===== config.mk =====
export PLATFORM = ihp-sg13g2
export DESIGN_NAME = dmem_arbiter_flat
export DESIGN_NICKNAME = d
export VERILOG_FILES = /design/src/rtl/dmem_pkg.sv /design/src/rtl/dmem_arbiter_if.sv /design/src/rtl/rr_arb2.sv /design/src/rtl/dmem_arbiter.sv /design/src/flat_wrapper.sv
export SDC_FILE = /design/constraint.sdc
export NUM_CORES = 1
export LEC_CHECK = 0
export BUFFER_PORTS_ARGS = -buffer_cell sg13g2_buf_2
export CAP_MARGIN = 25
export CORE_ASPECT_RATIO = 1.75
export CORE_MARGIN = 22
export CORE_UTILIZATION = 43
export DETAILED_ROUTE_END_ITERATION = 12
export PLACE_DENSITY = 0.79
export SLEW_MARGIN = 20
export SYNTH_ARGS = -nofsm -noshare
export SYNTH_HDL_FRONTEND = slang
export SYNTH_SLANG_ARGS = --single-unit

===== constraint.sdc =====
create_clock -name clk -period 0.85 [get_ports clk]
set_input_delay 0 -clock clk [delete_from_list [all_inputs] [get_ports clk]]
set_output_delay 0 -clock clk [all_outputs]
set_load 0.05 [all_outputs]

===== src/rtl/dmem_pkg.sv =====
`default_nettype none
// ============================================================================
// dmem_pkg : access-size codes, FSM states and command type for dmem_arbiter
// Revision : 1.0
// ============================================================================
package dmem_pkg;

    localparam logic [2:0] CTRL_WORD   = 3'b000;
    localparam logic [2:0] CTRL_BYTE_S = 3'b001;
    localparam logic [2:0] CTRL_HALF_S = 3'b010;
    localparam logic [2:0] CTRL_BYTE_U = 3'b100;
    localparam logic [2:0] CTRL_HALF_U = 3'b101;

    typedef enum logic [1:0] {
        ST_IDLE   = 2'd0,
        ST_ACCESS = 2'd1,
        ST_RESP   = 2'd2
    } state_t;

    typedef struct packed {
        logic        port;
        logic        we;
        logic [2:0]  ctrl;
        logic [31:0] addr;
        logic [31:0] wdata;
    } cmd_t;

    // Unsigned sizes are load-only; anything off its natural boundary is rejected.
    function automatic logic cmd_err(input cmd_t c);
        logic e;
        e = 1'b0;
        case (c.ctrl)
            CTRL_WORD:   e = (c.addr[1:0] != 2'b00);
            CTRL_BYTE_S: e = 1'b0;
            CTRL_HALF_S: e = c.addr[0];
            CTRL_BYTE_U: e = c.we;
            CTRL_HALF_U: e = c.we | c.addr[0];
            default:     e = 1'b1;
        endcase
        return e;
    endfunction

endpackage
`default_nettype wire


===== src/rtl/dmem_arbiter_if.sv =====
`default_nettype none
// ============================================================================
// dmem_arbiter_if : two-port request/response bundle for dmem_arbiter
// Revision        : 1.0
// ============================================================================
interface dmem_arbiter_if;
    logic [1:0]  req_valid;
    logic [1:0]  req_ready;
    logic [1:0]  req_we;
    logic [2:0]  req_ctrl0;
    logic [2:0]  req_ctrl1;
    logic [31:0] req_addr0;
    logic [31:0] req_addr1;
    logic [31:0] req_wdata0;
    logic [31:0] req_wdata1;
    logic [1:0]  rsp_valid;
    logic [31:0] rsp_rdata;
    logic        rsp_err;

    modport master (
        output req_valid, req_we, req_ctrl0, req_ctrl1,
               req_addr0, req_addr1, req_wdata0, req_wdata1,
        input  req_ready, rsp_valid, rsp_rdata, rsp_err
    );

    modport slave (
        input  req_valid, req_we, req_ctrl0, req_ctrl1,
               req_addr0, req_addr1, req_wdata0, req_wdata1,
        output req_ready, rsp_valid, rsp_rdata, rsp_err
    );
endinterface
`default_nettype wire


===== src/rtl/rr_arb2.sv =====
`default_nettype none
// ============================================================================
// rr_arb2  : 2-way round-robin arbiter, one-hot grant, pointer moves on update
// Revision : 1.0
// ============================================================================
module rr_arb2 (
    input  wire logic       clk,
    input  wire logic       rst_n,
    input  wire logic [1:0] req,
    input  wire logic       update,
    output logic      [1:0] grant
);

    // High when port 1 holds the most recent grant; reset value lets port 0 win first.
    logic r_last;

    always_comb begin
        grant = 2'b00;
        case (req)
            2'b01:   grant = 2'b01;
            2'b10:   grant = 2'b10;
            2'b11:   grant = r_last ? 2'b01 : 2'b10;
            default: grant = 2'b00;
        endcase
    end

    always_ff @(posedge clk or negedge rst_n) begin
        if (!rst_n) begin
            r_last <= 1'b1;
        end else if (update) begin
            r_last <= grant[1];
        end
    end

endmodule
`default_nettype wire


===== src/rtl/dmem_arbiter.sv =====
`default_nettype none
// ============================================================================
// dmem_arbiter : two-port round-robin front end to a single data memory
// Revision     : 1.0
// ============================================================================
module dmem_arbiter
    import dmem_pkg::*;
(
    input  wire logic        clk,
    input  wire logic        rst_n,
    dmem_arbiter_if.slave    bus,
    output logic             DMWr,
    output logic [2:0]       DMCtrl,
    output logic [31:0]      Address,
    output logic [31:0]      DataWr,
    input  wire logic [31:0] DataRd
);

    state_t      r_state;
    cmd_t        r_cmd;
    logic        r_err;
    logic        r_dmwr;
    logic [1:0]  r_rsp_valid;
    logic [31:0] r_rsp_rdata;
    logic        r_rsp_err;

    logic        w_open;
    logic [1:0]  w_grant;
    logic        w_fire;
    cmd_t        w_cmd;
    logic        w_err;

    assign w_open = (r_state == ST_IDLE) || (r_state == ST_RESP);

    rr_arb2 u_arb (
        .clk    (clk),
        .rst_n  (rst_n),
        .req    (bus.req_valid & {2{w_open}}),
        .update (w_fire),
        .grant  (w_grant)
    );

    assign w_fire        = |w_grant;
    assign bus.req_ready = w_grant;

    always_comb begin
        w_cmd.port  = w_grant[1];
        w_cmd.we    = w_grant[1] ? bus.req_we[1]    : bus.req_we[0];
        w_cmd.ctrl  = w_grant[1] ? bus.req_ctrl1    : bus.req_ctrl0;
        w_cmd.addr  = w_grant[1] ? bus.req_addr1    : bus.req_addr0;
        w_cmd.wdata = w_grant[1] ? bus.req_wdata1   : bus.req_wdata0;
    end

    assign w_err = cmd_err(w_cmd);

    always_ff @(posedge clk or negedge rst_n) begin
        if (!rst_n) begin
            r_state     <= ST_IDLE;
            r_cmd       <= '0;
            r_err       <= 1'b0;
            r_dmwr      <= 1'b0;
            r_rsp_valid <= 2'b00;
            r_rsp_rdata <= '0;
            r_rsp_err   <= 1'b0;
        end else begin
            r_dmwr      <= 1'b0;
            r_rsp_valid <= 2'b00;
            case (r_state)
                ST_IDLE, ST_RESP: begin
                    if (w_fire) begin
                        r_cmd   <= w_cmd;
                        r_err   <= w_err;
                        r_dmwr  <= w_cmd.we & ~w_err;
                        r_state <= ST_ACCESS;
                    end else begin
                        r_state <= ST_IDLE;
                    end
                end
                ST_ACCESS: begin
                    r_rsp_valid <= r_cmd.port ? 2'b10 : 2'b01;
                    r_rsp_err   <= r_err;
                    r_rsp_rdata <= (r_err | r_cmd.we) ? '0 : DataRd;
                    r_state     <= ST_RESP;
                end
                default: r_state <= ST_IDLE;
            endcase
        end
    end

    // Memory-side outputs track the registered command so they hold between accesses.
    assign DMWr          = r_dmwr;
    assign Address       = r_cmd.addr;
    assign DMCtrl        = r_cmd.ctrl;
    assign DataWr        = r_cmd.wdata;
    assign bus.rsp_valid = r_rsp_valid;
    assign bus.rsp_rdata = r_rsp_rdata;
    assign bus.rsp_err   = r_rsp_err;

endmodule
`default_nettype wire

===== src/flat_wrapper.sv =====
// flat-port wrapper written by rule: the top's interface ports become plain ports
module dmem_arbiter_flat import dmem_pkg::*;
  (clk, rst_n, DMWr, DMCtrl, Address, DataWr, DataRd, bus_req_valid, bus_req_we, bus_req_ctrl0, bus_req_ctrl1, bus_req_addr0, bus_req_addr1, bus_req_wdata0, bus_req_wdata1, bus_req_ready, bus_rsp_valid, bus_rsp_rdata, bus_rsp_err);
  dmem_arbiter_if bus_i ();
  input  wire logic clk;
  input  wire logic rst_n;
  output logic DMWr;
  output logic [2:0] DMCtrl;
  output logic [31:0] Address;
  output logic [31:0] DataWr;
  input  wire logic [31:0] DataRd;
  input wire logic [$bits(bus_i.req_valid)-1:0] bus_req_valid;
  input wire logic [$bits(bus_i.req_we)-1:0] bus_req_we;
  input wire logic [$bits(bus_i.req_ctrl0)-1:0] bus_req_ctrl0;
  input wire logic [$bits(bus_i.req_ctrl1)-1:0] bus_req_ctrl1;
  input wire logic [$bits(bus_i.req_addr0)-1:0] bus_req_addr0;
  input wire logic [$bits(bus_i.req_addr1)-1:0] bus_req_addr1;
  input wire logic [$bits(bus_i.req_wdata0)-1:0] bus_req_wdata0;
  input wire logic [$bits(bus_i.req_wdata1)-1:0] bus_req_wdata1;
  output wire logic [$bits(bus_i.req_ready)-1:0] bus_req_ready;
  output wire logic [$bits(bus_i.rsp_valid)-1:0] bus_rsp_valid;
  output wire logic [$bits(bus_i.rsp_rdata)-1:0] bus_rsp_rdata;
  output wire logic [$bits(bus_i.rsp_err)-1:0] bus_rsp_err;
  assign bus_i.req_valid = bus_req_valid;
  assign bus_i.req_we = bus_req_we;
  assign bus_i.req_ctrl0 = bus_req_ctrl0;
  assign bus_i.req_ctrl1 = bus_req_ctrl1;
  assign bus_i.req_addr0 = bus_req_addr0;
  assign bus_i.req_addr1 = bus_req_addr1;
  assign bus_i.req_wdata0 = bus_req_wdata0;
  assign bus_i.req_wdata1 = bus_req_wdata1;
  assign bus_req_ready = bus_i.req_ready;
  assign bus_rsp_valid = bus_i.rsp_valid;
  assign bus_rsp_rdata = bus_i.rsp_rdata;
  assign bus_rsp_err = bus_i.rsp_err;
  dmem_arbiter u_core (.clk(clk), .rst_n(rst_n), .bus(bus_i), .DMWr(DMWr), .DMCtrl(DMCtrl), .Address(Address), .DataWr(DataWr), .DataRd(DataRd));
endmodule

==> results of run 1 <==
==> critical path, stage by stage, from the launching register on <==
cell      delay (ps)
dfrbpq_1         180
nand2b_1          70
and2_2           170
buf_8            130
buf_8             90
mux2_1           170
mux2_1           130
==> area by class of cell <==
class	instances	area (um^2)	share of cell area, %
Multi-Input combinational cell	201	2690	16.4
Inverter	66	367	2.24
Clock inverter	3	16.3	0.0998
Timing Repair Buffer	539	7200	44.0
Sequential cell	109	5340	32.6
Clock buffer	17	749	4.58
==> cells in the final DEF (no fill, tap or decap) <==
cell type / n
a21o_1: 4
a21oi_1: 1
a21oi_2: 1
a221oi_1: 1
a22oi_1: 62
and2_1: 2
and2_2: 1
buf_1: 34
buf_16: 35
buf_2: 290
buf_4: 1
buf_8: 37
dfrbpq_1: 109
dlygate4sd3_1: 159
inv_1: 67
inv_2: 1
inv_4: 1
mux2_1: 78
nand2_1: 1
nand2_2: 2
nand2b_1: 3
nand2b_2: 1
nand3_1: 1
nand3b_1: 1
nor2_1: 3
nor2_2: 1
nor2b_2: 1
nor3_1: 2
nor3_2: 1
o21ai_1: 33
or2_1: 1
==> path summary, 6_finish.rpt <==
kind                       slack, ps                 endpoint                 from  cells past startpoint
max                             -210        u_core.DataWr[17]  u_core.u_arb.r_last                      6
min                               30        u_core.DataWr[23]   bus_req_wdata1[23]                      3
max reg2reg                     -210        u_core.DataWr[17]  u_core.u_arb.r_last                      6
min reg2reg                      280  u_core.bus.rsp_valid[0]     u_core.r_cmd[68]                      1
max in group asynchronous        430        u_core.DataWr[20]                rst_n                      3
min in group asynchronous         80         u_core.DataWr[5]                rst_n                      2
==> routing by layer <==
metal,track usage (%),routed length (um),part of all wire [%],vias up
Metal1,-,-,-,2558
Metal2,33.4,18800,54,2814
Metal3,16.6,13500,38,316
Metal4,1.48,2700,7.7,12
Metal5,0.0388,126,0.36,-
==> cells by family (layout without fill, tap and decap cells) <==
kind of cell | Yosys count | count (layout)
mux | 78 | 78
buf+inv | 159 | 625
flops | 109 | 109
compound gates | 102 | 102
simple gates | 21 | 21
==> registers in the layout, indices dropped and copies added, names as in the netlist <==
| name | cells |
|---|---|
| u_core.r_state | 2 |
| u_core.r_err | 1 |
| u_core.bus.rsp_err | 1 |
| u_core.DataWr | 32 |
| u_core.DMWr | 1 |
| u_core.r_cmd | 2 |
| u_core.Address | 32 |
| u_core.u_arb.r_last | 1 |
| u_core.DMCtrl | 3 |
| u_core.bus.rsp_valid | 2 |
| u_core.bus.rsp_rdata | 32 |
==> power by group <==
group | switching, mW | internal [mW] | total, mW
logic | 3.34 | 2.51 | 5.85
registers | 0.445 | 8.38 | 8.82
clock network | 1.49 | 2.83 | 4.32
==> timing repair <==
item,in CTS,in global routing
hold buffers,154,5
gates resized for setup,48,32
setup buffers,18,15
hold endpoints to repair,97,4
pin swaps,57,9
setup endpoints to repair,104,109
==> flow_metrics.py, run 1 <==
metrics = {
    "status": {
        "status": "finished, violations left",
        "violations": "max-fanout violations, negative setup slack",
    },
    "timing": {
        "max-slew-margin-rel_pct": 91.1,
        "finClkSkew_ps": 7.15,
        "drv_slew": 0,
        "final.min_clock_period_ps": 1060,
        "drv_fanout": 1,
        "holdWs_ps": 28.5,
        "max_freq_mhz": 942,
        "fin_setup_tns_ps": -14770,
        "layout_worst_path_cycle_share_pct": 125,
        "finalWorstSetupSlack_ps": -212,
        "setup_viol": 106,
        "rsz0062_at_grt": "true",
        "worst_slew_pin_slew_ps": 223,
        "final_hold_viol_count": 0,
    },
    "setup_path": {
        "path_max_fanout": 6,
        "crit_arrival_ps": 1240,
        "crit_path_end_kind": "register",
        "worstPathRequired_ps": 1030,
        "crit_type": "reg -> reg",
        "setup.worst_path.start_class": "register",
    },
    "pwr": {
        "ir_drop_v": 0.0327,
        "p_leak_nw": 514,
        "power.total_mw": 19.0,
        "power_density_mw_per_mm2": 1160,
    },
    "floorplan": {
        "core_area_mm2": 0.0209,
        "die_h_um": 237,
        "initial_utilization_pct": 44.0,
        "die_x_um": 155,
        "taps": 0,
        "dieArea_mm2": 0.0367,
        "rows": 50,
        "num_io_pins": 277,
    },
    "detailed_routing": {
        "drt_iter0_markers": 681,
        "vias_per_cell": 6.10,
        "wl_per_cell_um": 37.6,
        "drc_errors": 0,
        "vias": 5700,
        "drt_pre_antenna_iters": 5,
        "ant_nets": 0,
        "wl_mm": 35.2,
    },
    "cells_and_area": {
        "fin_cells": 935,
        "diodes": 0,
        "fill_cells": 650,
        "drive_gt1_share_pct": 39.9,
        "area_delta_synth_final_pct": 78.1,
        "final_nets": 1106,
        "utilization_pct": 78.4,
        "postLayoutCellArea_mm2": 0.0164,
    },
    "grt": {
        "grt_pass1_wl_mm": 48.0,
        "grt_overflow": 0,
        "grt_max_degree": 17,
        "grt_pass1_vias": 5695,
        "grt_use_total_pct": 12.3,
        "grt_antenna_before_repair": 0,
    },
    "clock_tree": {
        "h-tree-depth": 4,
        "cts_made_buffers": 17,
        "clkSinkCount": 109,
        "cts_tree": "built",
        "path_clk_slew_ps": 30,
        "root_buffer": "buf_8",
        "clock_latency_ps": 300,
        "clockBufferDepth": 2,
    },
    "yosys": {
        "avgSynthCellArea_um2": 19.6,
        "synth_area_mm2": 0.00919,
        "ys.flop_type": "dfrbpq_1",
        "synth_cell_types": 23,
        "yosys.area_share.simple_pct": 2.05,
        "yosysWarnings": 1,
        "ys_top_cells_by_area": "dfrbpq_1, mux2_1, a22oi_1",
        "ys_seq_elements": 109,
        "synth_xor_xnor_area_share_pct": 0,
        "synth_compound_area_share_pct": 11.5,
        "synth.area.mux_share_pct": 15.4,
        "yosysTopAreaCellShare_pct": 58.1,
        "syn_inst": 469,
        "synth.most_common_cell": "dfrbpq_1",
        "synth_comb_area_leader": "multiplexers",
        "synth_fp_nets": 641,
        "synth-seq-area-share_pct": 58.1,
        "yosys-top-cells-count": "dfrbpq_1, mux2_1, buf_1, inv_1, a22oi_1",
        "synth_top_area_cell": "dfrbpq_1",
    },
    "hold_path": {
        "hold_path_class": "in -> reg",
    },
    "placed_design": {
        "io_buffer_count": 276,
        "placed_area_mm2": 0.0120,
        "dp_hpwl_mm": 20.5,
        "gp_congestion": 0.624,
        "placed_cells": 729,
        "post-place-ws_ps": -281,
    },
    "flow_run": {
        "drv_cap": 0,
    },
}
Power figures use the tool's default switching activity.
==> inputs of run 2 (changes only) <==
--- a/config.mk
+++ b/config.mk
@@ -9,9 +9,9 @@
 export CAP_MARGIN = 25
 export CORE_ASPECT_RATIO = 1.75
 export CORE_MARGIN = 22
-export CORE_UTILIZATION = 43
+export CORE_UTILIZATION = 48
 export DETAILED_ROUTE_END_ITERATION = 12
-export PLACE_DENSITY = 0.79
+export PLACE_DENSITY = 0.84
 export SLEW_MARGIN = 20
 export SYNTH_ARGS = -nofsm -noshare
 export SYNTH_HDL_FRONTEND = slang
==> constraint.sdc (replaced) <==
create_clock -name clk -period 1 [get_ports clk]
set_input_delay 0 -clock clk [delete_from_list [all_inputs] [get_ports clk]]
set_output_delay 0 -clock clk [all_outputs]
set_load 0.05 [all_outputs]
==> flow_metrics.py, run 2 (synthesis results as in run 1) <==
metrics = {
    "cells_and_area": {
        "area_delta_synth_final_pct": 72.9,
        "diodes": 0,
        "utilization_pct": 84.1,
        "final_cell_mix": "buf_2, dlygate4sd3_1, dfrbpq_1",
        "layout_commonest_cell": "buf_2",
        "postLayoutCellArea_mm2": 0.0159,
        "final_nets": 1094,
        "drive_gt1_share_pct": 39.4,
        "fin_cells": 923,
    },
    "setup_path": {
        "setup.worst_path.start_class": "register",
        "crit_path_end_kind": "register",
        "r2r_slack_ps": -150,
        "crit_arrival_ps": 1330,
        "path_max_fanout": 5,
        "crit_type": "reg -> reg",
        "worstPathRequired_ps": 1180,
        "r2r_cells": 6,
        "r2r-start": "u_core.u_arb.r_last",
        "r2r_end": "u_core.r_err",
    },
    "detailed_routing": {
        "wl_metal3_mm": 15.1,
        "vias": 5850,
        "wl_metal2_mm": 18.4,
        "drt_pre_antenna_iters": 4,
        "wl_mm": 37.6,
        "drt_iter0_markers": 519,
        "wl_per_cell_um": 40.7,
        "drc_errors": 0,
        "wl_metal4_mm": 4.01,
        "vias_per_cell": 6.34,
        "ant_nets": 0,
    },
    "floorplan": {
        "initial_utilization_pct": 48.6,
        "die_x_um": 149,
        "die_h_um": 227,
        "rows": 48,
        "num_io_pins": 277,
        "dieArea_mm2": 0.0337,
        "core_area_mm2": 0.0189,
        "taps": 0,
    },
    "timing": {
        "max_freq_mhz": 871,
        "layout_worst_path_cycle_share_pct": 115,
        "final.min_clock_period_ps": 1150,
        "worst_slew_pin_slew_ps": 214,
        "max-slew-margin-rel_pct": 91.5,
        "setup_viol": 66,
        "finClkSkew_ps": 10.4,
        "drv_fanout": 1,
        "holdWs_ps": 21.6,
        "drv_slew": 0,
        "rsz0062_at_grt": "true",
        "finalWorstSetupSlack_ps": -149,
        "final_hold_viol_count": 0,
        "fin_setup_tns_ps": -4050,
    },
    "flow_run": {
        "drv_cap": 0,
    },
    "placed_design": {
        "placed_cells": 727,
        "io_buffer_count": 276,
        "dp_hpwl_mm": 20.8,
        "gp_congestion": 0.647,
        "placed_area_mm2": 0.0118,
        "post-place-ws_ps": -150,
    },
    "hold_path": {
        "hold_depth": 4,
        "hold_start": "bus_req_we[0]",
        "worstHoldEndpoint": "u_core.DMWr",
        "hold_path_class": "in -> reg",
    },
    "clock_tree": {
        "clockBufferDepth": 2,
        "cts_tree": "built",
        "clkSinkCount": 109,
        "path_clk_slew_ps": 30,
        "cts_made_buffers": 17,
        "h-tree-depth": 4,
        "root_buffer": "buf_8",
        "clock_latency_ps": 300,
    },
    "status": {
        "violations": "max-fanout violations, negative setup slack",
        "status": "finished, violations left",
    },
    "grt": {
        "grt_pass1_wl_mm": 48.3,
        "grt_max_degree": 17,
        "grt_antenna_before_repair": 0,
        "grt_pass1_vias": 5706,
        "grt_overflow": 0,
        "grt_use_total_pct": 13.6,
    },
    "pwr": {
        "power_density_mw_per_mm2": 1010,
        "p_leak_nw": 412,
        "ir_drop_v": 0.0168,
        "power.total_mw": 16.1,
    },
}
## run 2: changes by cell type in the layout (fill, tap and decap cells not counted), sizes merged
cell         delta
dlygate4sd3     -2
buf            -10
## run 2: final cells by class
cell class / instances / area (um^2)
flip-flops and latches: 109 / 5340
inverters: 66 / 367
fillers: 511 / 3010
clock inverters: 3 / 16.3
repair buffers: 527 / 6720
clock buffers: 17 / 749
multi-input cells: 201 / 2690
## run 2: repair_timing
item,CTS,global route
resized for setup,17,46
setup buffers,9,12
pin swaps,1,41
endpoints found under the setup margin,48,100
hold buffers,152,5
hold endpoints to repair,98,4
## run 2: worst max-delay path, cell delays in order, from the launching register on
cell and delay (ps):
dfrbpq_1 180, nand2b_1 100, and2_2 180, buf_8 110, mux2_1 170, a221oi_1 190, o21ai_1 100
## run 2: per-layer routing
metal / up-vias / share of wire, % / GRT usage, %
Metal1: 2528 / - / -
Metal2: 2872 / 49 / 35.3
Metal3: 445 / 40 / 19.0
Metal4: 5 / 11 / 2.09
Metal5: - / 0.053 / 0
## run 2: where the power goes
group	switching, mW	internal, mW
combinational	2.88	1.99
clock	1.26	2.40
sequential	0.423	7.12
## run 2: worst max-delay path by stage
stage,from,end,slack (ps)
after CTS,u_core.r_state[0],u_core.DataWr[12],-30
after global placement,u_core.r_state[0],u_core.Address[28],-60
final,u_core.u_arb.r_last,u_core.r_err,-150
after detailed placement,u_core.r_state[0],u_core.Address[23],-150
after global routing,u_core.u_arb.r_last,u_core.r_err,-210
after floorplan,u_core.r_state[0],u_core.Address[22],40
==> inputs of run 3 (changes only) <==
--- a/config.mk
+++ b/config.mk
@@ -11,8 +11,9 @@
 export CORE_MARGIN = 22
 export CORE_UTILIZATION = 48
 export DETAILED_ROUTE_END_ITERATION = 12
-export PLACE_DENSITY = 0.84
+export PLACE_DENSITY = 0.83
 export SLEW_MARGIN = 20
 export SYNTH_ARGS = -nofsm -noshare
 export SYNTH_HDL_FRONTEND = slang
+export SYNTH_HIERARCHICAL = 1
 export SYNTH_SLANG_ARGS = --single-unit
==> flow_metrics.py, run 3 <==
metrics = {
    "status": {
        "status": "finished, violations left",
        "violations": "max-fanout violations, negative setup slack",
    },
    "timing": {
        "setup_viol": 83,
        "holdWs_ps": 17.4,
        "drv_fanout": 1,
        "layout_worst_path_cycle_share_pct": 125,
        "rsz0062_at_grt": "true",
        "worst_slew_pin_slew_ps": 255,
        "final_hold_viol_count": 0,
        "drv_slew": 0,
        "finalWorstSetupSlack_ps": -246,
        "max-slew-margin-rel_pct": 89.8,
        "finClkSkew_ps": 5.58,
        "max_freq_mhz": 802,
        "final.min_clock_period_ps": 1250,
    },
    "clock_tree": {
        "clockBufferDepth": 2,
        "clkSinkCount": 109,
        "root_buffer": "buf_8",
        "path_clk_slew_ps": 30,
        "cts_made_buffers": 17,
        "cts_tree": "built",
        "clock_latency_ps": 300,
        "h-tree-depth": 4,
    },
    "setup_path": {
        "setup.worst_path.start_class": "register",
        "worstPathRequired_ps": 1150,
        "critical_path.top_delay_family": "simple AND/OR/NAND/NOR gates",
        "crit_chain": "nor2b_2 -> nand2b_1 -> and2_2 -> or2_2 -> nor2b_2 -> buf_8 -> buf_16 -> buf_16 -> a21oi_1",
        "crit_type": "reg -> reg",
        "critical-path-slowest-cell": "dfrbpq_2",
        "crit_path_end_kind": "register",
        "crit_arrival_ps": 1400,
        "path_max_fanout": 8,
        "critical_path_buf_inv_count": 3,
        "cp_slowest_stage_delay_ps": 200,
    },
    "pwr": {
        "cellInternalPower_mw": 15.9,
        "p_sw_share_pct": 36.8,
        "power_density_mw_per_mm2": 1470,
        "p_leak_nw": 409,
        "seqPwrFrac_pct": 38.0,
        "p_comb_share_pct": 46.7,
        "ir_drop_v": 0.0272,
        "switchingPower_mw": 9.24,
        "pwr-share-clk_pct": 15.4,
    },
    "detailed_routing": {
        "vias": 6621,
        "drc_errors": 0,
        "ant_nets": 0,
        "maxUsedRoutingLayer": "Metal5",
        "wl_per_cell_um": 35.8,
        "vias_per_cell": 6.11,
        "drt_iter0_markers": 669,
        "drt_pre_antenna_iters": 5,
        "wl_mm": 38.7,
        "wl_metal3_mm": 15.6,
        "wl_metal2_mm": 19.7,
        "wl_metal4_mm": 3.43,
    },
    "grt": {
        "grt_antenna_before_repair": 0,
        "grt_pass1_vias": 6292,
        "grt_pass1_wl_mm": 53.0,
        "grt_use_total_pct": 13.9,
        "grt_overflow": 0,
        "grt_max_degree": 17,
    },
    "yosys": {
        "synth_area_mm2": 0.00973,
        "syn_inst": 594,
        "synth_top_area_cell": "dfrbpq_1",
        "yosys-top-cells-count": "a21oi_1, dfrbpq_1, buf_1, nor2_1, and2_1",
        "ys_seq_elements": 109,
        "synth.most_common_cell": "a21oi_1",
        "synth-seq-area-share_pct": 54.9,
        "yosysWarnings": 5,
        "synth_cell_types": 26,
        "ys_top_cells_by_area": "dfrbpq_1, a21oi_1, and2_1",
        "avgSynthCellArea_um2": 16.4,
        "synth_fp_nets": 766,
        "yosysTopAreaCellShare_pct": 54.9,
        "ys.flop_type": "dfrbpq_1",
    },
    "placed_design": {
        "post-place-ws_ps": -253,
        "dp_hpwl_mm": 21.5,
        "gp_congestion": 0.636,
        "io_buffer_count": 276,
    },
    "cells_and_area": {
        "final_nets": 1242,
        "diodes": 0,
        "area_delta_synth_final_pct": 75.2,
        "fill_cells": 578,
        "drive_gt1_share_pct": 42.8,
        "multiInputGateArea_mm2": 0.00346,
        "layout_commonest_cell": "buf_2",
        "seqCellArea_mm2": 0.00534,
        "final_cell_mix": "buf_2, dlygate4sd3_1, dfrbpq_1",
    },
    "floorplan": {
        "dieArea_mm2": 0.0352,
        "taps": 0,
        "num_io_pins": 277,
        "die_x_um": 152,
        "rows": 49,
        "die_h_um": 232,
        "initial_utilization_pct": 48.9,
        "core_area_mm2": 0.0199,
    },
    "flow_run": {
        "drv_cap": 0,
    },
    "hold_path": {
        "hold_path_class": "in -> reg",
    },
}
## run 3: changes by cell type in the layout (fill, tap and decap cells not counted), moves of 7 or more
cell           previous run  this run
a21oi_1                   1       100
mux2_1                   78         0
and2_1                    2        69
nor2_2                    0        48
a21oi_2                   1        37
a22oi_1                  62        33
inv_1                    67        38
o21ai_1                  33         4
nor2_1                    4        28
buf_1                    34        56
dlygate4sd3_1           157       167
buf_8                    20        28
buf_2                   294       301
## run 3: worst register-to-register path: stages, from the launching register on
cell and delay (ps):
dfrbpq_2 200, nor2b_2 70, nand2b_1 90, and2_2 100
or2_2 140, nor2b_2 110, buf_8 110, buf_16 100
buf_16 80, a21oi_1 120
## run 3: kinds of logic (layout without fill, tap and decap cells)
logic type,Yosys count,after routing,share of synthesized area (%)
buffers and inverters,142,631,13.6
AND/OR/NAND/NOR,165,165,14.1
multiplexers,1,1,0.205
AO/OA/AOI/OAI,177,177,17.2
flip-flops,109,109,54.9
## run 3: layer usage
layer | GRT usage, % | up-vias
Metal1 | - | 2955
Metal2 | 37.5 | 3215
Metal3 | 19.3 | 447
Metal4 | 1.48 | 4
Metal5 | 0 | -
## run 3: power by group through the flow
stage               Clock, mW  Combinational [mW]  Sequential, mW
CTS                      3.83                10.5            9.35
floorplan                   0                5.67            10.0
finish                   3.86                11.7            9.54
global route             4.05                12.2            9.65
detailed placement          0                9.15            9.31
global placement            0                8.97            9.28
## run 3: what timing repair did
action                                  4_1_cts  5_1_grt
gates resized for setup                      75       68
hold buffers                                167        0
pin swaps                                     5        6
endpoints found under the setup margin       74      106
setup buffers                                 8       11
gates cloned                                  0        0
hold endpoints to repair                    101        0
## run 3: worst paths after layout
| kind | startpoint | end | slack [ps] | cells after the start |
|---|---|---|---|---|
| max | u_core/r_state[0] | u_core/Address[25] | -250 | 9 |
| min | bus_req_ctrl0[1] | u_core/DMCtrl[1] | 20 | 4 |
| max reg2reg | u_core/r_state[0] | u_core/Address[25] | -250 | 9 |
| min reg2reg | u_core/r_cmd[68] | u_core/bus.rsp_valid[0] | 270 | 1 |
| max in group asynchronous | rst_n | u_core/Address[15] | 530 | 4 |
| min in group asynchronous | rst_n | u_core/bus.rsp_rdata[25] | 50 | 2 |
## run 3: per-stage QoR
| stage | cells | utilization (%) | cell area, um^2 | setup TNS, ps | total power [mW] |
|---|---|---|---|---|---|
| 2_1_floorplan | 594 | - | 9760 | -18210 | 15.7 |
| 3_3_place_gp | 864 | 62.4 | 12400 | -9480 | 18.2 |
| 3_5_place_dp | 865 | 62.4 | 12400 | -12610 | 18.5 |
| 4_1_cts | 1072 | 83.3 | 16600 | -7500 | 23.6 |
| 5_1_grt | 1083 | 85.6 | 17000 | -18660 | 25.9 |
| 6_report | 1083 | 85.6 | 17000 | -12830 | 25.1 |
## run 3: layout make-up
cell class / count / share of cell area, %
Timing Repair Buffer: 563 / 42.2
Clock inverter: 3 / 0.0958
Multi-Input combinational cell: 343 / 20.3
Sequential cell: 109 / 31.3
Clock buffer: 29 / 4.91
Inverter: 36 / 1.18
